## src/rtl/break_watch_unit_pkg.sv

```systemverilog
// Shared mode/state encodings and helpers for the break/watch unit.
// Hit counters exist only when BREAK_HITCNT_EN is defined.
package break_watch_unit_pkg;

  typedef enum logic [1:0] {
    MODE_OFF    = 2'd0,
    MODE_EXEC   = 2'd1,
    MODE_DREAD  = 2'd2,
    MODE_DWRITE = 2'd3
  } mode_e;

  typedef enum logic [1:0] {
    ST_RUN  = 2'd0,
    ST_HALT = 2'd1,
    ST_STEP = 2'd2
  } state_e;

  localparam int CNT_W = 16;
  localparam logic [CNT_W-1:0] CNT_MAX = '1;

  function automatic logic [CNT_W-1:0] sat_inc(
    input logic [CNT_W-1:0] v
  );
    return (v == CNT_MAX) ? v : v + 1'b1;
  endfunction

endpackage

```

## src/rtl/break_watch_unit_if.sv

```systemverilog
// CPU-side observation bundle: executing PC and data bus strobes.
// master drives the bundle, slave (a channel) only observes it.
interface break_watch_unit_if #(
  parameter int XLEN = 64
);
  logic [XLEN-1:0] pc;
  logic            instr_valid;
  logic            dre;
  logic            dwe;
  logic [XLEN-1:0] daddr;

  modport master (
    output pc, instr_valid, dre, dwe, daddr
  );

  modport slave (
    input pc, instr_valid, dre, dwe, daddr
  );
endinterface

```

## src/rtl/break_watch_unit_channel.sv

```systemverilog
// break_channel: one break/watch channel (config regs, comparators,
// optional saturating hit counter under BREAK_HITCNT_EN).
module break_channel
  import break_watch_unit_pkg::*;
#(
  parameter int XLEN = 64
) (
  input  logic                 clk,
  input  logic                 rst_n,
  break_watch_unit_if.slave    bus,
  input  logic                 exec_en,
  input  logic                 cnt_en,
  input  logic                 cfg_we,
  input  mode_e                cfg_mode,
  input  logic [XLEN-1:0]      cfg_addr,
  output logic                 hit_o,
  output logic [CNT_W-1:0]     cnt_o
);

  mode_e           mode_q, mode_d;
  logic [XLEN-1:0] addr_q, addr_d;
  logic            exec_m;
  logic            dword_m;
  logic            unused_lo;

  always_comb begin
    mode_d = mode_q;
    addr_d = addr_q;
    if (cfg_we) begin
      mode_d = cfg_mode;
      addr_d = cfg_addr;
    end
  end

  always_ff @(posedge clk or negedge rst_n) begin
    if (!rst_n) begin
      mode_q <= MODE_OFF;
      addr_q <= '0;
    end else begin
      mode_q <= mode_d;
      addr_q <= addr_d;
    end
  end

  // Data watches match on the whole doubleword.
  assign exec_m  = (bus.pc == addr_q);
  assign dword_m = (bus.daddr[XLEN-1:3] == addr_q[XLEN-1:3]);
  assign unused_lo = ^bus.daddr[2:0];

  always_comb begin
    hit_o = 1'b0;
    unique case (mode_q)
      MODE_OFF:    hit_o = 1'b0;
      MODE_EXEC:   hit_o = bus.instr_valid & exec_en & exec_m;
      MODE_DREAD:  hit_o = bus.dre & dword_m;
      MODE_DWRITE: hit_o = bus.dwe & dword_m;
      default:     hit_o = 1'b0;
    endcase
  end

`ifdef BREAK_HITCNT_EN
  logic [CNT_W-1:0] cnt_q, cnt_d;

  // A config write restarts the count, even on a hit cycle.
  always_comb begin
    cnt_d = cnt_q;
    if (cfg_we) begin
      cnt_d = '0;
    end else if (cnt_en && hit_o) begin
      cnt_d = sat_inc(cnt_q);
    end
  end

  always_ff @(posedge clk or negedge rst_n) begin
    if (!rst_n) begin
      cnt_q <= '0;
    end else begin
      cnt_q <= cnt_d;
    end
  end

  assign cnt_o = cnt_q;
`else
  logic unused_cnt_en;
  assign unused_cnt_en = cnt_en;
  assign cnt_o = '0;
`endif

endmodule

```

## src/rtl/break_watch_unit.sv

```systemverilog
// Break/watch unit: NCH channels, RUN/HALT/STEP halt controller.
// Optional per-channel hit counters under BREAK_HITCNT_EN.
module break_watch_unit
  import break_watch_unit_pkg::*;
#(
  parameter int XLEN = 64,
  parameter int NCH  = 4
) (
  input  logic            iCLK,
  input  logic            iRST,
  input  logic [XLEN-1:0] iPC,
  input  logic            iInstrValid,
  input  logic            iDReadEnable,
  input  logic            iDWriteEnable,
  input  logic [XLEN-1:0] iDAddress,
  input  logic            iCfgWe,
  input  logic [2:0]      iCfgIdx,
  input  logic [1:0]      iCfgMode,
  input  logic [XLEN-1:0] iCfgAddr,
  input  logic            iResume,
  input  logic            iStep,
  output logic            oBreak,
  output logic [NCH-1:0]  oHitMask,
  output logic [15:0]     oHitCount,
  output logic [1:0]      oState
);

  break_watch_unit_if #(.XLEN(XLEN)) bus ();

  assign bus.pc          = iPC;
  assign bus.instr_valid = iInstrValid;
  assign bus.dre         = iDReadEnable;
  assign bus.dwe         = iDWriteEnable;
  assign bus.daddr       = iDAddress;

  state_e          state_q, state_d;
  logic [NCH-1:0]  mask_q, mask_d;
  logic [XLEN-1:0] hpc_q, hpc_d;
  logic            sup_q, sup_d;
  logic [NCH-1:0]  hits;
  logic            exec_en;
  logic            cnt_en;
  logic [15:0]     cnt [NCH];

  // Right after leaving HALT, the halted PC must not re-break.
  assign exec_en = !(sup_q && (iPC == hpc_q));
  assign cnt_en  = (state_q != ST_HALT);

  for (genvar i = 0; i < NCH; i++) begin : g_ch
    logic sel;
    assign sel = iCfgWe && (iCfgIdx == 3'(i));
    break_channel #(.XLEN(XLEN)) u_ch (
      .clk      (iCLK),
      .rst_n    (iRST),
      .bus      (bus),
      .exec_en  (exec_en),
      .cnt_en   (cnt_en),
      .cfg_we   (sel),
      .cfg_mode (mode_e'(iCfgMode)),
      .cfg_addr (iCfgAddr),
      .hit_o    (hits[i]),
      .cnt_o    (cnt[i])
    );
  end

  always_ff @(posedge iCLK or negedge iRST) begin
    if (!iRST) begin
      state_q <= ST_RUN;
      mask_q  <= '0;
      hpc_q   <= '0;
      sup_q   <= 1'b0;
    end else begin
      state_q <= state_d;
      mask_q  <= mask_d;
      hpc_q   <= hpc_d;
      sup_q   <= sup_d;
    end
  end

  always_comb begin
    state_d = state_q;
    unique case (state_q)
      ST_RUN: begin
        if (|hits) state_d = ST_HALT;
      end
      ST_HALT: begin
        if (iStep)        state_d = ST_STEP;
        else if (iResume) state_d = ST_RUN;
      end
      ST_STEP: begin
        if (iInstrValid) state_d = ST_HALT;
      end
      default: state_d = ST_RUN;
    endcase
  end

  always_comb begin
    mask_d = mask_q;
    hpc_d  = hpc_q;
    sup_d  = 1'b0;
    unique case (state_q)
      ST_RUN: begin
        if (|hits) begin
          mask_d = hits;
          hpc_d  = iPC;
        end
      end
      ST_HALT: begin
        if (iStep || iResume) begin
          mask_d = '0;
          sup_d  = 1'b1;
        end
      end
      ST_STEP: begin
        if (iInstrValid) begin
          mask_d = hits;
          hpc_d  = iPC;
        end
      end
      default: mask_d = '0;
    endcase
  end

  always_comb begin
    oBreak   = (state_q == ST_HALT);
    oState   = state_q;
    oHitMask = mask_q;
  end

  always_comb begin
    oHitCount = '0;
    for (int i = 0; i < NCH; i++) begin
      if (iCfgIdx == 3'(i)) oHitCount = cnt[i];
    end
  end

endmodule

```

## config.mk

```make
export PLATFORM = asap7
export DESIGN_NAME = break_watch_unit
export DESIGN_NICKNAME = d
export VERILOG_FILES = /design/src/rtl/break_watch_unit_pkg.sv /design/src/rtl/break_watch_unit_if.sv /design/src/rtl/break_watch_unit_channel.sv /design/src/rtl/break_watch_unit.sv
export SDC_FILE = /design/constraint.sdc
export NUM_CORES = 1
export LEC_CHECK = 0
export ABC_AREA = 1
export BUFFER_PORTS_ARGS = -buffer_cell BUFx2_ASAP7_75t_R
export CAP_MARGIN = 20
export CORE_MARGIN = 1.2
export CORE_UTILIZATION = 55
export CORNER = BC
export DETAILED_ROUTE_END_ITERATION = 8
export PLACE_DENSITY = 0.86
export SLEW_MARGIN = 20
export SYNTH_ARGS = -nofsm -noshare
export SYNTH_HDL_FRONTEND = slang
export SYNTH_SLANG_ARGS = --single-unit
```

## constraint.sdc

```tcl
# times in ps, capacitances in fF
create_clock -name iCLK -period 240 [get_ports iCLK]
set_input_delay 12 -clock iCLK [delete_from_list [all_inputs] [get_ports iCLK]]
set_output_delay 12 -clock iCLK [all_outputs]
set_load 1 [all_outputs]
```

## asap7_excerpts/config.mk

```make
# Some lines of asap7/config.mk
# The design's config.mk overrides what is set with ?=.
export DONT_USE_CELLS          = *x1p*_ASAP7* *xp*_ASAP7*
export DONT_USE_CELLS          += SDF* ICG*
export MIN_ROUTING_LAYER       ?= M2
export MIN_CLK_ROUTING_LAYER   ?= M4
export MAX_ROUTING_LAYER       ?= M7
```

## asap7_excerpts/tech.lef

```lef
# Some lines of asap7/lef/asap7_tech_1x_201209.lef
LAYER M2
  TYPE ROUTING ;
  DIRECTION HORIZONTAL ;
  WIDTH 0.018 ;
  PITCH 0.045 0.036 ;
END M2
LAYER M3
  TYPE ROUTING ;
  DIRECTION VERTICAL ;
  PITCH 0.036 ;
  WIDTH 0.018 ;
END M3
LAYER M4
  TYPE ROUTING ;
  DIRECTION HORIZONTAL ;
  PITCH 0.048 ;
  WIDTH 0.024 ;
END M4
LAYER M5
  TYPE ROUTING ;
  DIRECTION VERTICAL ;
  PITCH 0.048 ;
  WIDTH 0.024 ;
END M5
LAYER M6
  TYPE ROUTING ;
  DIRECTION HORIZONTAL ;
  PITCH 0.064 ;
  WIDTH 0.032 ;
END M6
LAYER M7
  TYPE ROUTING ;
  DIRECTION VERTICAL ;
  PITCH 0.064 ;
  WIDTH 0.032 ;
  TYPE ROUTING ;
  DIRECTION VERTICAL ;
END M7
# Some lines of asap7/lef/asap7sc7p5t_28_R_1x_220121a.lef
SITE asap7sc7p5t
  CLASS CORE ;
  SIZE 0.054 BY 0.270 ;
END asap7sc7p5t
```

## asap7_excerpts/setRC.tcl

```tcl
# Some lines of asap7/setRC.tcl
# kohm/um and fF/um, for estimates until the routed wires are extracted.
set_layer_rc -layer M2 -resistance 4.62311E-02 -capacitance 1.84542E-01
set_layer_rc -layer M3 -resistance 3.63251E-02 -capacitance 1.53955E-01
set_layer_rc -layer M4 -resistance 2.03083E-02 -capacitance 1.89434E-01
set_layer_rc -layer M5 -resistance 1.93005E-02 -capacitance 1.71593E-01
set_layer_rc -layer M6 -resistance 1.18619E-02 -capacitance 1.76146E-01
set_layer_rc -layer M7 -resistance 1.25311E-02 -capacitance 1.47030E-01
set_wire_rc -signal -resistance 3.23151E-02 -capacitance 1.73323E-01
set_wire_rc -clock -resistance 5.13971E-02 -capacitance 1.44549E-01
```

## asap7_excerpts/cells.lib

```liberty
/* An excerpt, not the whole library; the values are those that the flow read. It holds, for a
   selection of cell families, the type with the most total area after synthesis of the first run.
   Some cells of the worst setup path after layout of the first run are included. Some of that
   path's arcs have their delay table, with only the index points near the path's slews and loads.
   The other tables are samples, cut to their first index points. Units and nominal conditions, the
   same in each file, are given once. Everything else is left out. */
/* asap7/lib/NLDM/asap7sc7p5t_INVBUF_RVT_FF_nldm_220122.lib.gz */
library (asap7sc7p5t_INVBUF_RVT_FF_nldm_211120) {
  delay_model : table_lookup;
  capacitive_load_unit (1,ff);
  leakage_power_unit : "1pW";
  time_unit : "1ps";
  voltage_unit : "1V";
  nom_temperature : 0;
  nom_voltage : 0.77;
  operating_conditions (PVT_0P77V_0C) {
    process : 1;
    temperature : 0;
    voltage : 0.77;
  }
  lu_table_template (delay_template_7x7_x1) {
    variable_1 : input_net_transition;
    variable_2 : total_output_net_capacitance;
  }
  cell (BUFx6f_ASAP7_75t_R) {
    area : 0.1458;
    pin (Y) {
      direction : output;
      function : "A";
      max_capacitance : 184.32;
      timing () {
        related_pin : "A";
        timing_sense : positive_unate;
        timing_type : combinational;
        cell_fall (delay_template_7x7_x1) {
          index_1 ("10, 20, 40");
          index_2 ("2.88, 5.76, 11.52");
          values ( \
            "13.3651, 14.9841, 17.745", \
            "16.4406, 18.0847, 20.795", \
            "20.8547, 22.59, 25.426" \
          );
        }
      }
    }
    pin (A) {
      direction : input;
      capacitance : 1.33316;
    }
  }
  cell (INVx1_ASAP7_75t_R) {
    area : 0.04374;
    pin (Y) {
      direction : output;
      function : "!A";
      max_capacitance : 46.08;
      timing () {
        related_pin : "A";
        timing_sense : negative_unate;
        timing_type : combinational;
        cell_rise (delay_template_7x7_x1) {
          index_1 ("10, 20");
          index_2 ("0.72, 1.44");
          values ( \
            "6.61307, 8.77241", \
            "8.68634, 11.5546" \
          );
        }
      }
    }
    pin (A) {
      direction : input;
      capacitance : 0.683716;
    }
  }
}
/* asap7/lib/NLDM/asap7sc7p5t_OA_RVT_FF_nldm_211120.lib.gz */
library (asap7sc7p5t_OA_RVT_FF_nldm_211120) {
  lu_table_template (delay_template_7x7_x1) {
    variable_1 : input_net_transition;
    variable_2 : total_output_net_capacitance;
  }
  cell (OAI21x1_ASAP7_75t_R) {
    area : 0.11664;
    pin (Y) {
      direction : output;
      function : "(!A1 * !A2) + (!B)";
      max_capacitance : 46.08;
      timing () {
        related_pin : "A1";
        timing_sense : negative_unate;
        timing_type : combinational;
        cell_fall (delay_template_7x7_x1) {
          index_1 ("10, 20");
          index_2 ("2.88, 5.76");
          values ( \
            "11.2231, 17.0461", \
            "12.9308, 18.9553" \
          );
        }
      }
    }
    pin (A1) {
      direction : input;
      capacitance : 1.23921;
    }
    pin (A2) {
      direction : input;
      capacitance : 1.07892;
    }
    pin (B) {
      direction : input;
      capacitance : 1.37889;
    }
  }
}
/* asap7/lib/NLDM/asap7sc7p5t_SIMPLE_RVT_FF_nldm_211120.lib.gz */
library (asap7sc7p5t_SIMPLE_RVT_FF_nldm_250407) {
  lu_table_template (delay_template_7x7) {
    variable_1 : input_net_transition;
    variable_2 : total_output_net_capacitance;
  }
  power_lut_template (power_template_7x7) {
    variable_1 : input_transition_time;
    variable_2 : total_output_net_capacitance;
  }
  cell (NAND2x1_ASAP7_75t_R) {
    area : 0.08748;
    cell_leakage_power : 73.0228;
    leakage_power () {
      value : 73.0228;
    }
    pin (Y) {
      direction : output;
      function : "(!A) + (!B)";
      max_capacitance : 46.08;
      internal_power () {
        related_pin : "B";
        rise_power (power_template_7x7) {
          index_1 ("5, 10, 20");
          index_2 ("0.72, 1.44");
          values ( \
            "0.258992, 0.283162", \
            "0.236216, 0.257186", \
            "0.228164, 0.240709" \
          );
        }
      }
    }
    pin (A) {
      direction : input;
      capacitance : 1.07898;
    }
    pin (B) {
      direction : input;
      capacitance : 1.08055;
    }
  }
  cell (NAND3x2_ASAP7_75t_R) {
    area : 0.2916;
    pin (Y) {
      direction : output;
      function : "(!A) + (!B) + (!C)";
      max_capacitance : 92.16;
      timing () {
        related_pin : "B";
        timing_sense : negative_unate;
        timing_type : combinational;
        cell_rise (delay_template_7x7) {
          index_1 ("5, 10, 20");
          index_2 ("2.88, 5.76");
          values ( \
            "11.5629, 15.5796", \
            "13.1191, 17.1879", \
            "16.4455, 20.5428" \
          );
        }
      }
    }
    pin (A) {
      direction : input;
      capacitance : 2.8911;
    }
    pin (B) {
      direction : input;
      capacitance : 2.82094;
    }
    pin (C) {
      direction : input;
      capacitance : 2.6173;
    }
  }
  cell (NOR2x1_ASAP7_75t_R) {
    area : 0.08748;
    cell_leakage_power : 45.8729;
    leakage_power () {
      value : 45.8729;
    }
    pin (Y) {
      direction : output;
      function : "(!A * !B)";
      max_capacitance : 46.08;
    }
    pin (A) {
      direction : input;
      capacitance : 1.08944;
    }
    pin (B) {
      direction : input;
      capacitance : 1.10419;
    }
  }
  cell (NOR2x2_ASAP7_75t_R) {
    area : 0.1458;
    pin (Y) {
      direction : output;
      function : "(!A * !B)";
      max_capacitance : 92.16;
      timing () {
        related_pin : "A";
        timing_sense : negative_unate;
        timing_type : combinational;
        cell_rise (delay_template_7x7) {
          index_1 ("20, 40");
          index_2 ("1.44, 2.88");
          values ( \
            "9.58337, 11.9701", \
            "11.6661, 14.6001" \
          );
        }
      }
    }
    pin (A) {
      direction : input;
      capacitance : 2.10831;
    }
    pin (B) {
      direction : input;
      capacitance : 2.22658;
    }
  }
}
/* asap7/lib/NLDM/asap7sc7p5t_SEQ_RVT_FF_nldm_220123.lib */
library (asap7sc7p5t_SEQ_RVT_FF_nldm_220123) {
  power_lut_template (passive_power_template_7x1) {
    variable_1 : input_transition_time;
  }
  cell (DFFASRHQNx1_ASAP7_75t_R) {
    area : 0.37908;
    leakage_power () {
      value : 190.671;
    }
    pin (QN) {
      direction : output;
      function : "IQN";
      max_capacitance : 46.08;
    }
    pin (CLK) {
      direction : input;
      capacitance : 0.503152;
      internal_power () {
        when : "(!D * !RESETN * !SETN * !QN)";
        rise_power (passive_power_template_7x1) {
          index_1 ("5, 10");
          values ( \
            "0.3345, 0.32966" \
          );
        }
      }
    }
    pin (D) {
      direction : input;
      capacitance : 0.623429;
    }
    pin (RESETN) {
      direction : input;
      capacitance : 0.802909;
    }
    pin (SETN) {
      direction : input;
      capacitance : 1.16446;
    }
    ff (IQN,IQNN) {
      clear : "!SETN";
      clocked_on : "CLK";
      next_state : "!D";
      preset : "!RESETN";
    }
  }
}
```

## Word level (Yosys, flattened, before mapping)

Index checks and enable logic that the tools add are counted.
W data, S select, Z words.

| storage, ports and cells | value |
|---|---|
| register bits after elaboration | 335 |
| output and inout bits | 23 |
| word-level logic and storage cells | 91 |
| input port bits | 205 |

| operators by class | value |
|---|---|
| multiplexer cells | 18 |
| equality and inequality tests | 30 |
| bitwise operators | 13 |
| reduce and logical (&&, ||, !) cells | 18 |

Operators by type and width:

| kind | number |
|---|---|
| $eq A64 B64 Y1 | 5 |
| $eq A61 B61 Y1 | 4 |
| $mux W64 | 2 |
| $pmux W64 S2 | 1 |
| $eq A2 B2 Y1 const B | 9 |
| $pmux W1 S4 | 4 |
| $and A1 B1 Y1 | 13 |
| $mux W4 | 3 |
| $pmux W4 S3 | 1 |
| $eq A2 B1 Y1 const B | 5 |
| $logic_not A2 Y1 | 5 |
| $reduce_and A3 Y1 | 3 |
| $mux W2 | 4 |
| $eq A3 B2 Y1 const B | 2 |
| $pmux W2 S3 | 1 |
| $logic_and A1 B1 Y1 | 5 |
| $ne A2 B2 Y1 const B | 2 |
| $reduce_or A4 Y1 | 1 |
| $eq A3 B1 Y1 const B | 1 |
| $logic_not A3 Y1 | 1 |
| $ne A3 B3 Y1 const B | 1 |
| $mux W1 | 2 |
| $ne A2 B1 Y1 const B | 1 |
| $reduce_bool A2 Y1 | 1 |
| 2 further kinds | 2 |

## Longest topological paths before layout

Gate-level depths: netlist of the first run.

| logic depth | value |
|---|---|
| depth after elaboration | 9 |
| depth in mapped cells | 18 |
| gate-level depth less buffers | 15 |

## By module

A second synthesis of the first run with hierarchy kept.

| unflattened totals | value |
|---|---|
| cells, all modules | 2,622 |
| area total of the unflattened synthesis | 360.272 µm² |

By module, submodules not included:

| module | times used | area an instance (µm²) | cells each | sequential area each (µm²) |
|---|---|---|---|---|
| break_channel | 4 | 72.958 | 532 | 25.019 |
| break_watch_unit | 1 | 68.439 | 494 | 26.915 |

## Worst setup path after synthesis of the first run

OpenSTA, ideal clock, no wires.

| timing path | value |
|---|---|
| kind | flip-flop to flip-flop |
| start | register g_ch[2].u_ch.addr_q[46] |
| end | register hpc_q[12] |
| arrival time | 264.3 ps |
| required time | 225.1 ps |
| setup time | 14.9 ps |
| stages on the path, launching flop included | 18 |
| period minus slack after synthesis | 279.1 ps |
| buffers on the path | 2 |
| setup slack | -39.1 ps |
| path through | DFFASRHQNx1 > INVx1 > NAND2x1 > NAND2x1 > NOR2x1 > NAND2x1 > NOR2x1 > NAND2x1 > NOR2x1 > NAND2x1 > OAI21x1 > NOR2x1 > INVx1 > OAI21x1 > BUFx6f > BUFx12f > NOR2x2 > NOR2x2 |

| on the way | value |
|---|---|
| cells in the longest elaborated chain, start to end | 6 |
| elaborated cells between the ends (all ways) | 9 |
| those cells by class | 3 x eq/ne; 1 x mux; 3 x bitwise; 2 x reduce/logical |

RTL lines:

| element | RTL line | source |
|---|---|---|
| start, declared | break_watch_unit_channel.sv:21 | `logic [XLEN-1:0] addr_q, addr_d;` |
| start signal, assigned | break_watch_unit_channel.sv:41 | `addr_q <= addr_d;` |
| $eq A64 B64 Y1 or $eq A61 B61 Y1 (tied branches) | break_watch_unit_channel.sv:46, break_watch_unit_channel.sv:47 |  |
| $and A1 B1 Y1 (on tied branches) | break_watch_unit_channel.sv:54, break_watch_unit_channel.sv:55, break_watch_unit_channel.sv:56 |  |
| $pmux W1 S4 * | break_watch_unit_channel.sv:52 | `unique case (mode_q)` |
| $reduce_or A4 Y1 * | break_watch_unit.sv:103 | `if (\|hits) begin` |
| $ne A2 B2 Y1 (no source line) * | n/a |  |
| $reduce_and A3 Y1 (no source line) * | n/a |  |
| end signal, assigned | break_watch_unit.sv:75 | `hpc_q <= hpc_d;` |
| end, declared | break_watch_unit.sv:38 | `logic [XLEN-1:0] hpc_q, hpc_d;` |

Every way passes the cells marked *; elsewhere a longest branch is shown, timed or not.
A chain may end at the register's enable or synchronous reset.

## Final worst setup path of the first run

| timing path | value |
|---|---|
| start | register hpc_q[40] |
| end | register hpc_q[17] |

| on the way | value |
|---|---|
| cells in the longest elaborated chain, start to end | 9 |
| elaborated cells between the ends (all ways) | 15 |
| those cells by class | 2 x eq/ne; 4 x mux; 5 x bitwise; 4 x reduce/logical |

RTL lines:

| element | RTL line | source |
|---|---|---|
| $eq A64 B64 Y1 * | break_watch_unit.sv:46 | `assign exec_en = !(sup_q && (iPC == hpc_q));` |
| $logic_and A1 B1 Y1 * | break_watch_unit.sv:46 |  |
| $logic_not A1 Y1 * | break_watch_unit.sv:46 |  |
| $and A1 B1 Y1 * | break_watch_unit_channel.sv:54 | `MODE_EXEC: hit_o = bus.instr_valid & exec_en & exec_m;` |
| $and A1 B1 Y1 | break_watch_unit_channel.sv:54 |  |
| $pmux W1 S4 | break_watch_unit_channel.sv:52 |  |
| $reduce_or A4 Y1 * | break_watch_unit.sv:103 |  |
| $ne A2 B2 Y1 (no source line) * | n/a |  |
| $reduce_and A3 Y1 (no source line) * | n/a |  |

Marks and branches as above.

## Use of the excerpt's cells after synthesis of the first run

Instances and area:

| cell type | number | area of all instances (µm²) |
|---|---|---|
| DFFASRHQNx1 | 335 | 126.992 |
| NAND2x1 | 685 | 59.924 |
| NOR2x1 | 680 | 59.486 |
| INVx1 | 417 | 18.240 |
| NOR2x2 | 98 | 14.288 |
| OAI21x1 | 53 | 6.182 |
| BUFx6f | 9 | 1.312 |
| types not in the excerpt (32) | 1,549 | 173.706 |
| all cells | 3,826 | 460.130 |

## Slew, load and delay along the final worst setup path of the first run

Loads are pin plus wire capacitance. Wire resistance can move a delay away from a plain table lookup.

| start of the path | value |
|---|---|
| kind | flip-flop to flip-flop |
| clock arrival at the launching flip-flop | 78.7 ps |

Arc by arc:

| cell type | timing arc | edge in and out | wire delay to the input (ps) | input slew (ps) | fanout | load capacitance (fF) | arc delay (ps) | arrival at the output (ps) |
|---|---|---|---|---|---|---|---|---|
| DFFASRHQNx1 | CLK to QN | rise to fall | 0.0 | 20.3 | 2 | 2.16 | 47.9 | 126.6 |
| XNOR2x2 | A to Y | fall to rise | 0.1 | 23.5 | 1 | 2.47 | 25.8 | 152.6 |
| NOR2x1 | A to Y | rise to fall | 0.6 | 12.5 | 1 | 1.18 | 10.3 | 163.4 |
| NAND2x1 | A to Y | fall to rise | 0.1 | 11.3 | 1 | 1.98 | 13.2 | 176.7 |
| NOR2x1 | A to Y | rise to fall | 0.4 | 17.5 | 2 | 2.45 | 14.8 | 191.9 |
| INVx1 | A to Y | fall to rise | 0.4 | 18.4 | 1 | 1.19 | 10.1 | 202.4 |
| NOR2x1 | B to Y | rise to fall | 0.1 | 12.2 | 1 | 1.06 | 8.5 | 211.0 |
| NAND2x1 | A to Y | fall to rise | 0.0 | 11.7 | 1 | 1.28 | 11.5 | 222.5 |
| OAI21x1 | A1 to Y | rise to fall | 0.0 | 13.4 | 2 | 5.08 | 15.9 | 238.4 |
| OAI21x1 | A2 to Y | fall to rise | 1.1 | 29.2 | 1 | 3.42 | 19.8 | 259.3 |
| NOR2x1 | B to Y | rise to fall | 0.8 | 28.5 | 2 | 3.07 | 17.9 | 278.0 |
| BUFx6f | A to Y | fall to fall | 0.2 | 22.1 | 1 | 2.87 | 16.8 | 295.0 |
| NAND3x2 | B to Y | fall to rise | 0.2 | 6.4 | 3 | 3.74 | 13.0 | 308.3 |
| BUFx6f | A to Y | rise to rise | 0.5 | 21.3 | 7 | 14.90 | 20.9 | 329.7 |
| BUFx6f | A to Y | rise to rise | 1.0 | 20.1 | 8 | 11.59 | 18.4 | 349.1 |
| AOI21x1 | A2 to Y | rise to fall | 3.2 | 19.1 | 1 | 2.45 | 12.1 | 364.4 |
| NOR2x2 | A to Y | fall to rise | 0.2 | 29.7 | 1 | 1.52 | 10.7 | 375.4 |

| end of the path | value |
|---|---|
| arrival time | 375.7 ps |
| required time | 297.9 ps |
| setup slack | -77.7 ps |

==> results by group, run 1 <==
Synthesis
  – Sequential share of the synthesized area: 0.276
  – Mean post-synth cell area: 0.120 um2
  – Synth Flop Type: DFFASRHQNx1
  – Synth cell count leaders: NAND2x1 (685), NOR2x1 (680), INVx1 (417)
  – Yosys cell types: 39
  – Synth top area share: 0.276
  – Largest cells by area after synthesis: DFFASRHQNx1 (28%), NAND2x1 (13%), NOR2x1 (13%)
  – Synthesized instance count: about 3800
  – Syn Std Cell Area: 460 um2
  – Dominant cell type by area after synthesis: DFFASRHQNx1
  – Ys async rst share: 1.00
  – Most common cell in the synthesized netlist: NAND2x1
  – Seq cells post-synth: 335
  – Ys Warns: 1

Power
  – LEAKAGE: 383 nW
  – Max rail drop VDD: 10.6 mV
  – Power Dens Cells: approximately 22000 mW/mm2

Timing
  – Least-Margin Pin Slew: just over 200 ps
  – Layout Skew: 10.3 ps
  – Pins Over Slew Limit: 0
  – Rel. slew slack: 0.358
  – RSZ-0062 raised after global routing: true
  – Fin. Hold Viols: 2
  – Worst hold margin: -1.97 ps
  – Final Critical Period: 318 ps
  – Setup-failing EPs final: 69
  – Fmax: 3150 MHz
  – Final WS setup: -77.7 ps
  – Final worst-path cycle share: 1.32

Status
  – Violated checks: negative hold slack, negative setup slack
  – Status: finished, violations left

Clocking
  – CTS sink cnt: between 300 and 400
  – Htree depth: 1
  – Clk Latency, worst-skew pair: 79 ps
  – Root Buffer: BUFx8
  – TritonCTS buffer count: 20
  – Clock slew at reported path FFs: ~22 ps
  – CTS tree: done
  – Maximum clock insertion buffer count: 3

GRT
  – First-pass GRT wire length: 28800 um
  – Remaining Overflow, GRT: 0
  – Vias in the first global route: between 40000 and 50000
  – Largest net degree at the start of global routing: 71
  – All-Layer GR Usage: 0.257

Placement
  – HPWL after DPL: 16400 um
  – Setup WS pre-CTS: -58.4 ps
  – GPL Wtd Cong: a little over 0.8
  – Port bufs: 208
  – Placed cell area: 573 um2
  – Inst Count DP: between 5000 and 6000

Route
  – Detail Route Antenna Nets: 0
  – Wire per inst: approximately 3.6 um
  – Final wirelength: 21700 um
  – Router iterations before antenna repair: 5
  – Routed vias/inst: slightly above 8
  – Routed vias: 48400
  – DRC viols: 0
  – Initial DRC count: 1495

Final layout
  – Area Overhead vs Synth: 36.0%
  – Layout fillers: 3332
  – Layout cell share with drive strength beyond 1: 0.442
  – Nets: 5888
  – Final Cell Area: approximately 630 um2
  – Post-Layout Cell Count: about 6000
  – Antenna cell count: 0

Floorplan
  – Cell row count: around 110
  – Starting density of the core: 0.558
  – Core footprint: 825 um2
  – Die Y: 31.3 um
  – Top Ports: 228
  – Die ar.: 981 um2
  – Die width: 31.3 um

Setup path
  – Maximum fanout along the worst path: 8
  – Data arrival time of the critical path: ~380 ps
  – Startpoint Class: register
  – Setup CP Type: reg2reg
  – Data required time of the critical path: 298 ps
  – CP endpoint kind: register

Job
  – Max-Cap Viols: 0

Min path
  – Hold Crit Class: in2reg
[per-layer routing]
layer  global-route usage  routed length (um)
M7                 0.0220                 234
M2                  0.447                4420
M5                  0.174                2540
M4                  0.155                4830
M3                  0.474                9230
M6                 0.0279                 459
[critical path, cell delays in order (launching register included)]
cell and delay (ps):
DFFASRHQNx1 48, XNOR2x2 26, NOR2x1 10, NAND2x1 13, NOR2x1 15, INVx1 10, NOR2x1 8, NAND2x1 11
OAI21x1 16, OAI21x1 20, NOR2x1 18, BUFx6f 17, NAND3x2 13, BUFx6f 21, BUFx6f 18, AOI21x1 12
NOR2x2 11
[path summary, 6_finish.rpt]
kind                                   start                 endpoint  slack [ps]  cells after the start
worst max-delay path               hpc_q[40]                hpc_q[17]         -78                     16
worst min-delay path            iCfgAddr[14]  g_ch[3].u_ch.addr_q[14]          -2                      6
worst max register to register     hpc_q[40]                hpc_q[17]         -78                     16
worst min register to register   oHitMask[0]              oHitMask[0]          47                      3
max in group asynchronous               iRST  g_ch[0].u_ch.addr_q[38]         109                      7
min in group asynchronous               iRST  g_ch[2].u_ch.addr_q[52]          14                      6
[kinds of logic (layout without fill, tap and decap cells)]
logic type             count (synthesis)  count (layout)  share of synthesized area
AO/OA/AOI/OAI                        620             620                      0.148
XOR/XNOR                             265             265                     0.0925
buffers and inverters                674            2195                     0.0856
flip-flops                           335             335                      0.276
other                                  2             351                   0.000190
AND/OR/NAND/NOR                     1930            1930                      0.398
[metrics by stage]
step | utilization | setup TNS [ps] | power [mW]
6_report | 0.758 | -4849 | 13.5
5_1_grt | 0.758 | -4800 | 13.6
4_1_cts | 0.757 | -3781 | 13.1
3_5_place_dp | 0.695 | -3579 | 10.8
3_3_place_gp | 0.695 | -3420 | 10.7
2_1_floorplan | - | -1559 | 8.51
[power breakdown]
| part | leakage, nW | switching, mW | internal (mW) |
|---|---|---|---|
| Sequential | 39.9 | 0.587 | 2.66 |
| Combinational | 335 | 4.36 | 4.13 |
| Clock | 7.92 | 0.923 | 0.878 |
| Total | 383 | 5.87 | 7.67 |
[flip-flops by register name (all words and copies together) (netlist names)]
signal,count
oHitMask,4
oState,2
g_ch.u_ch.mode_q,8
sup_q,1
g_ch.u_ch.addr_q,256
hpc_q,64
[layout by cell type (no fill, tap or decap), types with 58 or more instances in the layout]
cell / n
AND3x1: 78
INVx1: 409
NAND2x1: 676
NAND3x1: 63
AO21x1: 179
TIEHIx1: 335
AND4x1: 61
XOR2x2: 170
NOR2x2: 103
BUFx2: 729
DFFASRHQNx1: 335
NOR2x1: 675
OA21x2: 176
AND2x2: 149
BUFx3: 830
AOI22x1: 58
AOI21x1: 95
XNOR2x2: 91
BUFx6f: 164
[area by class of cell]
class | instances | area (um2) | share of cell area
Multi-Input combinational cell | 2815 | 295 | 0.471
Timing Repair Buffer | 1737 | 154 | 0.245
Sequential cell | 335 | 127 | 0.203
Inverter | 423 | 18.7 | 0.0299
Tie cell | 351 | 15.4 | 0.0245
Tap cell | 266 | 7.76 | 0.0124
Clock buffer | 26 | 7.19 | 0.0115
Clock inverter | 9 | 1.62 | 0.00259
[timing repair]
| action | CTS | global route |
|---|---|---|
| hold buffers | 520 | 1 |
| endpoints found under the hold margin | 664 | 1 |
| gates cloned | 7 | 0 |
| pin swaps | 14 | 9 |
| setup buffers | 20 | 13 |
| gates resized for setup | 30 | 4 |
| setup endpoints to repair | 69 | 69 |
Note: power is estimated with default switching activity, not from simulation.
==> inputs of run 2 (changes only) <==
--- a/config.mk
+++ b/config.mk
@@ -5,15 +5,14 @@
 export SDC_FILE = /design/constraint.sdc
 export NUM_CORES = 1
 export LEC_CHECK = 0
-export ABC_AREA = 1
+export ABC_AREA = 0
 export BUFFER_PORTS_ARGS = -buffer_cell BUFx2_ASAP7_75t_R
 export CAP_MARGIN = 20
 export CORE_MARGIN = 1.2
 export CORE_UTILIZATION = 55
 export CORNER = BC
 export DETAILED_ROUTE_END_ITERATION = 8
-export PLACE_DENSITY = 0.86
-export SLEW_MARGIN = 20
+export PLACE_DENSITY = 0.84
 export SYNTH_ARGS = -nofsm -noshare
 export SYNTH_HDL_FRONTEND = slang
 export SYNTH_SLANG_ARGS = --single-unit
==> constraint.sdc (replaced) <==
# times in ps, capacitances in fF
create_clock -name iCLK -period 300 [get_ports iCLK]
set_input_delay 15 -clock iCLK [delete_from_list [all_inputs] [get_ports iCLK]]
set_output_delay 15 -clock iCLK [all_outputs]
set_load 1 [all_outputs]
==> results by group, run 2 <==
Power
  – Seq pwr share: 0.301 (was 0.240)
  – Net Sw Frac: 0.396 (was 0.433)
  – Power share of the clock group: 0.142 (was 0.133)
  – Power Dens Cells: 19500 mW/mm2 (was 21600 mW/mm2)
  – Switching pwr: 3.55 mW (was 5.87 mW)
  – Int Power: 5.41 mW (was 7.67 mW)
  – LEAKAGE: 247 nW (was 383 nW)
  – Combinational group share of total power: 0.557 (was 0.627)
  – Max rail drop VDD: 7.39 mV (was 10.6 mV)

Route
  – WL M2: 3340 um (was 4420 um)
  – Routed vias/inst: 9.34 (was 8.11)
  – M3 wire length: 7290 um (was 9230 um)
  – Wire length on M4: 3930 um (was 4830 um)
  – Router iterations before antenna repair: 7 (was 5)
  – Routed vias: 37700 (was 48400)
  – Final wirelength: 17000 um (was 21700 um)
  – Initial DRC count: 1752 (was 1495)
  – DRC viols: 0 (unchanged)
  – Wire per inst: 4.23 um (was 3.64 um)
  – Detail Route Antenna Nets: 0 (unchanged)

Final layout
  – Layout fillers: 2468 (was 3332)
  – Post-Layout Cell Count: 4034 (was 5962)
  – Largest registers: g_ch.u_ch.addr_q (256), hpc_q (64), g_ch.u_ch.mode_q (8) (unchanged)
  – Layout cell share with drive strength beyond 1: 0.436 (was 0.442)
  – Area Overhead vs Synth: 36.4% (was 36.0%)
  – Max FFs per register: 256 (unchanged)
  – Biggest register: g_ch.u_ch.addr_q (unchanged)
  – Antenna cell count: 0 (unchanged)
  – Most frequent cells in the layout: BUFx2 (710), BUFx3 (494), NOR2x1 (447) (was BUFx3 (830), BUFx2 (729), NAND2x1 (676))
  – Commonest non-fill, non-tap cell in the layout: BUFx2 (was BUFx3)
  – Nets: 4046 (was 5888)

GRT
  – Remaining Overflow, GRT: 0 (unchanged)
  – All-Layer GR Usage: 0.267 (was 0.257)
  – First-pass GRT wire length: 22600 um (was 28800 um)
  – Vias in the first global route: 32200 (was 42900)
  – Largest net degree at the start of global routing: 79 (was 71)

Setup path
  – Data required time of the critical path: 357 ps (was 298 ps)
  – Startpoint Class: register (unchanged)
  – CP top delay family: simple AND/OR/NAND/NOR gates (unchanged)
  – Buf/Inv on CP: 2 (was 4)
  – Data arrival time of the critical path: 399 ps (was 376 ps)
  – CP most frequent cell: OR5x1 (was NOR2x1)
  – Setup CP Type: reg2reg (unchanged)
  – CP endpoint kind: register (unchanged)
  – Crit path largest cell delay: 56 ps (was 48 ps)
  – Maximum fanout along the worst path: 7 (was 8)
  – R2R cell count: 10 (was 16)
  – Crit path max-delay cell type: DFFASRHQNx1 (unchanged)
  – Crit path cell chain: XNOR2x2 -> OR4x1 -> OR5x1 -> OR5x1 -> OA33x2 -> AND4x2 -> BUFx6f -> BUFx12f -> OAI21x1 -> OA21x2 (was XNOR2x2 -> NOR2x1 -> NAND2x1 -> NOR2x1 -> INVx1 -> NOR2x1 -> NAND2x1 -> OAI21x1 -> OAI21x1 -> NOR2x1 -> BUFx6f -> NAND3x2 -> BUFx6f -> BUFx6f -> AOI21x1 -> NOR2x2)
  – Crit path depth: 10 (was 16)

Clocking
  – TritonCTS buffer count: 19 (was 20)
  – Root Buffer: BUFx8 (unchanged)
  – Htree depth: 1 (unchanged)
  – Maximum clock insertion buffer count: 3 (unchanged)
  – Clk Latency, worst-skew pair: 77 ps (was 79 ps)
  – Clock slew at reported path FFs: 25 ps (was 22 ps)
  – CTS sink cnt: 335 (unchanged)
  – CTS tree: done (unchanged)

Synthesis
  – Synth Flop Type: DFFASRHQNx1 (unchanged)
  – Sequential share of the synthesized area: 0.378 (was 0.276)
  – Synth top area share: 0.378 (was 0.276)
  – Dominant cell type by area after synthesis: DFFASRHQNx1 (unchanged)
  – Syn Std Cell Area: 336 um2 (was 460 um2)
  – Synth cell count leaders: NOR2x1 (449), AO21x1 (416), DFFASRHQNx1 (335) (was NAND2x1 (685), NOR2x1 (680), INVx1 (417))
  – Yosys cell types: 38 (was 39)
  – Ys async rst share: 1.00 (unchanged)
  – Mean post-synth cell area: 0.141 um2 (was 0.120 um2)
  – Most common cell in the synthesized netlist: NOR2x1 (was NAND2x1)
  – Largest cells by area after synthesis: DFFASRHQNx1 (38%), NOR2x1 (12%), AO21x1 (11%) (was DFFASRHQNx1 (28%), NAND2x1 (13%), NOR2x1 (13%))
  – Ys Warns: 1 (unchanged)
  – Seq cells post-synth: 335 (unchanged)
  – Synthesized instance count: 2389 (was 3826)

Timing
  – Final WS setup: -41.7 ps (was -77.7 ps)
  – Least-Margin Pin Slew: 207 ps (was 206 ps)
  – Fmax: 2930 MHz (was 3150 MHz)
  – Fin. Hold Viols: 0 (was 2)
  – Rel. slew slack: 0.352 (was 0.358)
  – RSZ-0062 raised after global routing: true (unchanged)
  – Setup TNS: -2524 ps (was -4849 ps)
  – Worst hold margin: 1.74 ps (was -1.97 ps)
  – Layout Skew: 10.9 ps (was 10.3 ps)
  – Final Critical Period: 342 ps (was 318 ps)
  – Final worst-path cycle share: 1.14 (was 1.32)
  – Pins Over Slew Limit: 0 (unchanged)
  – Setup-failing EPs final: 69 (unchanged)

Min path
  – Hold Crit Class: in2reg (unchanged)
  – Hold Path Cell Cnt: 5 (was 6)

Floorplan
  – Die width: 27.1 um (was 31.3 um)
  – Top Ports: 228 (unchanged)
  – Die ar.: 736 um2 (was 981 um2)
  – Starting density of the core: 0.555 (was 0.558)
  – Cell row count: 91 (was 106)
  – Core footprint: 606 um2 (was 825 um2)
  – Die Y: 27.1 um (was 31.3 um)

Status
  – Status: finished, violations left (unchanged)
  – Violated checks: negative setup slack (was negative hold slack, negative setup slack)

Job
  – Max-Cap Viols: 0 (unchanged)

Placement
  – HPWL after DPL: 12900 um (was 16400 um)
  – Setup WS pre-CTS: -26.7 ps (was -58.4 ps)
  – GPL Wtd Cong: 0.887 (was 0.806)
  – Port bufs: 208 (unchanged)
  – Inst Count DP: 3486 (was 5368)
==> run 2: cell count changes in the layout (fill, tap and decap cells not counted), moves of 93 or more <==
| cell | delta |
|---|---|
| NOR2x1 | -228 |
| INVx1 | -356 |
| NAND2x1 | -652 |
| NOR2x2 | -101 |
| BUFx3 | -336 |
| AND2x2 | -108 |
| AO21x1 | +236 |
| XOR2x2 | -122 |
| AOI21x1 | -93 |
| OA21x2 | -109 |
==> run 2: worst paths after layout <==
kind	slack (ps)	endpoint	from
setup / recovery	-42	hpc_q[12]	g_ch[3].u_ch.addr_q[9]
hold / removal	2	hpc_q[1]	iPC[1]
setup reg to reg	-42	hpc_q[12]	g_ch[3].u_ch.addr_q[9]
hold reg to reg	41	oHitMask[2]	oHitMask[2]
max in group asynchronous	206	hpc_q[25]	iRST
min in group asynchronous	13	g_ch[1].u_ch.addr_q[49]	iRST
==> run 2: cell families (layout without fill, tap and decap cells) <==
family / after synthesis / count (layout) / synth area share
AO/OA/AOI/OAI: 798 / 798 / 0.256
XOR/XNOR: 177 / 177 / 0.0847
buffers and inverters: 295 / 1408 / 0.0631
flip-flops: 335 / 335 / 0.378
other: 2 / 351 / 0.000260
AND/OR/NAND/NOR: 782 / 783 / 0.218
==> run 2: per-layer routing <==
metal | GRT usage | share of wire
M2 | 0.471 | 0.20
M3 | 0.504 | 0.43
M4 | 0.183 | 0.23
M5 | 0.165 | 0.12
M6 | 0.00915 | 0.025
M7 | 0.00319 | 0.0023
==> run 2: layout make-up <==
class / instances / area (um2) / area share
clock buffer: 23 / 6.21 / 0.0135
sequential: 335 / 127 / 0.277
clock inverter: 9 / 0.904 / 0.00197
inverter: 53 / 2.32 / 0.00505
tie: 351 / 15.4 / 0.0335
tap: 182 / 5.31 / 0.0116
timing repair buffer: 1323 / 113 / 0.247
multi-input combinational: 1758 / 188 / 0.410
==> run 2: worst register-to-register path, delay by kind of cell, from the launching register on <==
| kind | cells | stage delay [ps] |
|---|---|---|
| buf+inv | 2 | 42 |
| simple gates | 4 | 131 |
| compound gates | 3 | 64 |
| xor+xnor | 1 | 30 |
| flops | 1 | 56 |
==> run 2: power by group through the flow <==
stage                     clock network [mW]  registers [mW]  logic [mW]
final                                   1.27            2.70        4.99
after global routing                    1.29            2.69        4.98
after CTS                               1.23            2.66        4.71
after detailed placement                   0            2.69        4.42
after global placement                     0            2.69        4.37
after floorplan                            0            2.74        2.76
==> run 2: stage by stage <==
| step | util | total power, mW | instance area, um2 |
|---|---|---|---|
| finish | 0.756 | 8.95 | 459 |
| detailed placement | 0.681 | 7.12 | 413 |
| global placement | 0.681 | 7.06 | 413 |
| global route | 0.756 | 8.95 | 459 |
| floorplan | - | 5.49 | 352 |
| CTS | 0.754 | 8.60 | 457 |
==> run 2: timing repair <==
action                                  in CTS  in global routing
hold buffers                               497                  4
hold endpoints to repair                   501                  5
setup buffers                                4                  9
resized for setup                           14                  5
pin swaps                                   12                 37
endpoints found under the setup margin      69                 69
cloned                                       0                  2
==> inputs of run 3 (changes only) <==
--- a/config.mk
+++ b/config.mk
@@ -5,14 +5,14 @@
 export SDC_FILE = /design/constraint.sdc
 export NUM_CORES = 1
 export LEC_CHECK = 0
-export ABC_AREA = 0
+export ABC_AREA = 1
 export BUFFER_PORTS_ARGS = -buffer_cell BUFx2_ASAP7_75t_R
 export CAP_MARGIN = 20
 export CORE_MARGIN = 1.2
 export CORE_UTILIZATION = 55
 export CORNER = BC
 export DETAILED_ROUTE_END_ITERATION = 8
-export PLACE_DENSITY = 0.84
+export PLACE_DENSITY = 0.83
 export SYNTH_ARGS = -nofsm -noshare
 export SYNTH_HDL_FRONTEND = slang
 export SYNTH_SLANG_ARGS = --single-unit
==> results by group, run 3 (synthesis results as in run 1) <==
Status
  – Status: finished, violations left (unchanged)
  – Violated checks: negative setup slack (unchanged)

Clocking
  – Maximum clock insertion buffer count: 3 (unchanged)
  – CTS tree: done (unchanged)
  – CTS sink cnt: 335 (unchanged)
  – Clk Latency, worst-skew pair: 79 ps (was 77 ps)
  – TritonCTS buffer count: 19 (unchanged)
  – Clock slew at reported path FFs: 21 ps (was 25 ps)
  – Root Buffer: BUFx8 (unchanged)
  – Htree depth: 1 (unchanged)

GRT
  – First-pass GRT wire length: 25100 um (was 22600 um)
  – Vias in the first global route: 36500 (was 32200)
  – Largest net degree at the start of global routing: 69 (was 79)
  – Remaining Overflow, GRT: 0 (unchanged)
  – All-Layer GR Usage: 0.224 (was 0.267)

Power
  – LEAKAGE: 329 nW (was 247 nW)
  – Power Dens Cells: 17500 mW/mm2 (was 19500 mW/mm2)
  – Max rail drop VDD: 7.67 mV (was 7.39 mV)

Final layout
  – Area Overhead vs Synth: 22.2% (was 36.4%)
  – Nets: 5243 (was 4046)
  – Largest registers: g_ch.u_ch.addr_q (256), hpc_q (64), g_ch.u_ch.mode_q (8) (unchanged)
  – Layout cell share with drive strength beyond 1: 0.368 (was 0.436)
  – Layout fillers: 3995 (was 2468)
  – Commonest non-fill, non-tap cell in the layout: BUFx2 (unchanged)
  – Biggest register: g_ch.u_ch.addr_q (unchanged)
  – Most frequent cells in the layout: BUFx2 (691), NAND2x1 (680), NOR2x1 (677) (was BUFx2 (710), BUFx3 (494), NOR2x1 (447))
  – Post-Layout Cell Count: 5317 (was 4034)
  – Final Cell Area: 562 um2 (was 459 um2)
  – Area taken by multi-input logic gates: 294 um2 (was 188 um2)
  – Max FFs per register: 256 (unchanged)
  – Antenna cell count: 0 (unchanged)
  – Seq. cell area: 127 um2 (unchanged)

Timing
  – Layout Skew: 12.2 ps (was 10.9 ps)
  – Pins Over Slew Limit: 0 (unchanged)
  – Final Critical Period: 315 ps (was 342 ps)
  – RSZ-0062 raised after global routing: true (unchanged)
  – Least-Margin Pin Slew: 189 ps (was 207 ps)
  – Fmax: 3170 MHz (was 2930 MHz)
  – Final worst-path cycle share: 1.05 (was 1.14)
  – Fin. Hold Viols: 0 (unchanged)
  – Setup-failing EPs final: 69 (unchanged)
  – Rel. slew slack: 0.408 (was 0.352)
  – Final WS setup: -15.3 ps (was -41.7 ps)

Setup path
  – Startpoint Class: register (unchanged)
  – CP endpoint kind: register (unchanged)
  – CP most frequent cell: NOR2x1 (was OR5x1)
  – Data required time of the critical path: 356 ps (was 357 ps)
  – Maximum fanout along the worst path: 5 (was 7)
  – Crit path largest cell delay: 61 ps (was 56 ps)
  – Buf/Inv on CP: 3 (was 2)
  – Crit path max-delay cell type: DFFASRHQNx1 (unchanged)
  – Crit path cell chain: NOR2x1 -> AOI21x1 -> AND2x2 -> NAND2x1 -> NOR2x1 -> NAND2x1 -> NOR2x1 -> NAND2x1 -> OAI21x1 -> NOR2x1 -> INVx1 -> OAI21x1 -> BUFx3 -> BUFx4f -> NOR2x1 -> NOR2x1 (was XNOR2x2 -> OR4x1 -> OR5x1 -> OR5x1 -> OA33x2 -> AND4x2 -> BUFx6f -> BUFx12f -> OAI21x1 -> OA21x2)
  – Data arrival time of the critical path: 371 ps (was 399 ps)
  – Setup CP Type: reg2reg (unchanged)
  – CP top delay family: simple AND/OR/NAND/NOR gates (unchanged)

Route
  – Routed vias/inst: 8.10 (was 9.34)
  – WL M2: 4310 um (was 3340 um)
  – Final wirelength: 19000 um (was 17000 um)
  – Wire per inst: 3.57 um (was 4.23 um)
  – Routed vias: 43100 (was 37700)
  – Initial DRC count: 1071 (was 1752)
  – Router iterations before antenna repair: 5 (was 7)
  – Detail Route Antenna Nets: 0 (unchanged)
  – Top sig layer: M7 (unchanged)
  – Wire length on M4: 4550 um (was 3930 um)
  – M3 wire length: 8150 um (was 7290 um)
  – DRC viols: 0 (unchanged)

Placement
  – GPL Wtd Cong: 0.821 (was 0.887)
  – HPWL after DPL: 15100 um (was 12900 um)
  – Placed cell area: 513 um2 (was 413 um2)
  – Port bufs: 208 (unchanged)
  – Inst Count DP: 4750 (was 3486)

Floorplan
  – Core footprint: 825 um2 (was 606 um2)
  – Cell row count: 106 (was 91)
  – Die Y: 31.3 um (was 27.1 um)
  – Top Ports: 228 (unchanged)
  – Die width: 31.3 um (was 27.1 um)
  – Starting density of the core: 0.558 (was 0.555)
  – Die ar.: 981 um2 (was 736 um2)

Min path
  – Hold Crit Class: in2reg (unchanged)

Job
  – Max-Cap Viols: 0 (unchanged)
[run 3: changes by cell type in the layout (fill, tap and decap cells not counted), sizes merged, moves of 109 or more]
cell   change
NAND2    +661
OA21     +109
XOR2     +122
AO21     -237
INV      +369
NOR2     +329
BUF      -227
[run 3: what timing repair did]
action | CTS | global route
pin swaps | 8 | 21
endpoints found under the hold margin | 622 | 0
endpoints found under the setup margin | 65 | 69
hold buffers | 482 | 0
setup buffers | 11 | 38
gates cloned | 0 | 2
resized for setup | 3 | 24
[run 3: worst register-to-register path, stage by stage (launching register included)]
cell and delay (ps):
DFFASRHQNx1 61, NOR2x1 23, AOI21x1 10, AND2x2 16
NAND2x1 11, NOR2x1 10, NAND2x1 11, NOR2x1 10
NAND2x1 17, OAI21x1 18, NOR2x1 14, INVx1 12
OAI21x1 23, BUFx3 23, BUFx4f 17, NOR2x1 10
NOR2x1 10
[run 3: routing by layer]
metal	vias to the layer above	global-route usage
M7	-	0
M6	12	0
M5	220	0.110
M4	1249	0.153
M3	5731	0.418
M2	21800	0.430
M1	14100	-
[run 3: worst paths after layout]
check / cells after the start / startpoint / endpoint / slack, ps
setup / recovery: 16 / g_ch[2].u_ch.addr_q[30] / hpc_q[7] / -15
hold / removal: 7 / iCfgAddr[46] / g_ch[1].u_ch.addr_q[46] / 1
setup reg to reg: 16 / g_ch[2].u_ch.addr_q[30] / hpc_q[7] / -15
hold reg to reg: 3 / oHitMask[0] / oHitMask[0] / 46
max in group asynchronous: 6 / iRST / g_ch[0].u_ch.addr_q[45] / 192
min in group asynchronous: 5 / iRST / hpc_q[55] / 2
[run 3: layout make-up]
| cell class | count | area share |
|---|---|---|
| repair buffers | 1093 | 0.163 |
| flip-flops and latches | 335 | 0.226 |
| multi-input cells | 2815 | 0.523 |
| inverters | 423 | 0.0331 |
| clock buffers | 26 | 0.0121 |
| well taps | 266 | 0.0138 |
| clock inverters | 8 | 0.00135 |
| tie cells | 351 | 0.0273 |
[run 3: power by group]
group          internal (mW)  leakage [nW]  switching (mW)
Sequential              2.13          39.9           0.532
Combinational           2.74           282            3.13
Clock                  0.652          7.26           0.652
[run 3: stage by stage]
step	util	hold WS, ps	setup TNS, ps	setup WS (ps)	power [mW]
after floorplan	-	-1.90	0	20.9	6.79
after global placement	0.622	22.0	-176	-6.88	7.86
after detailed placement	0.622	21.8	-119	-5.17	7.93
after CTS	0.675	0.0470	-0.331	-0.331	9.41
after global routing	0.681	1.78	-784	-15.1	9.94
final	0.681	1.19	-793	-15.3	9.83
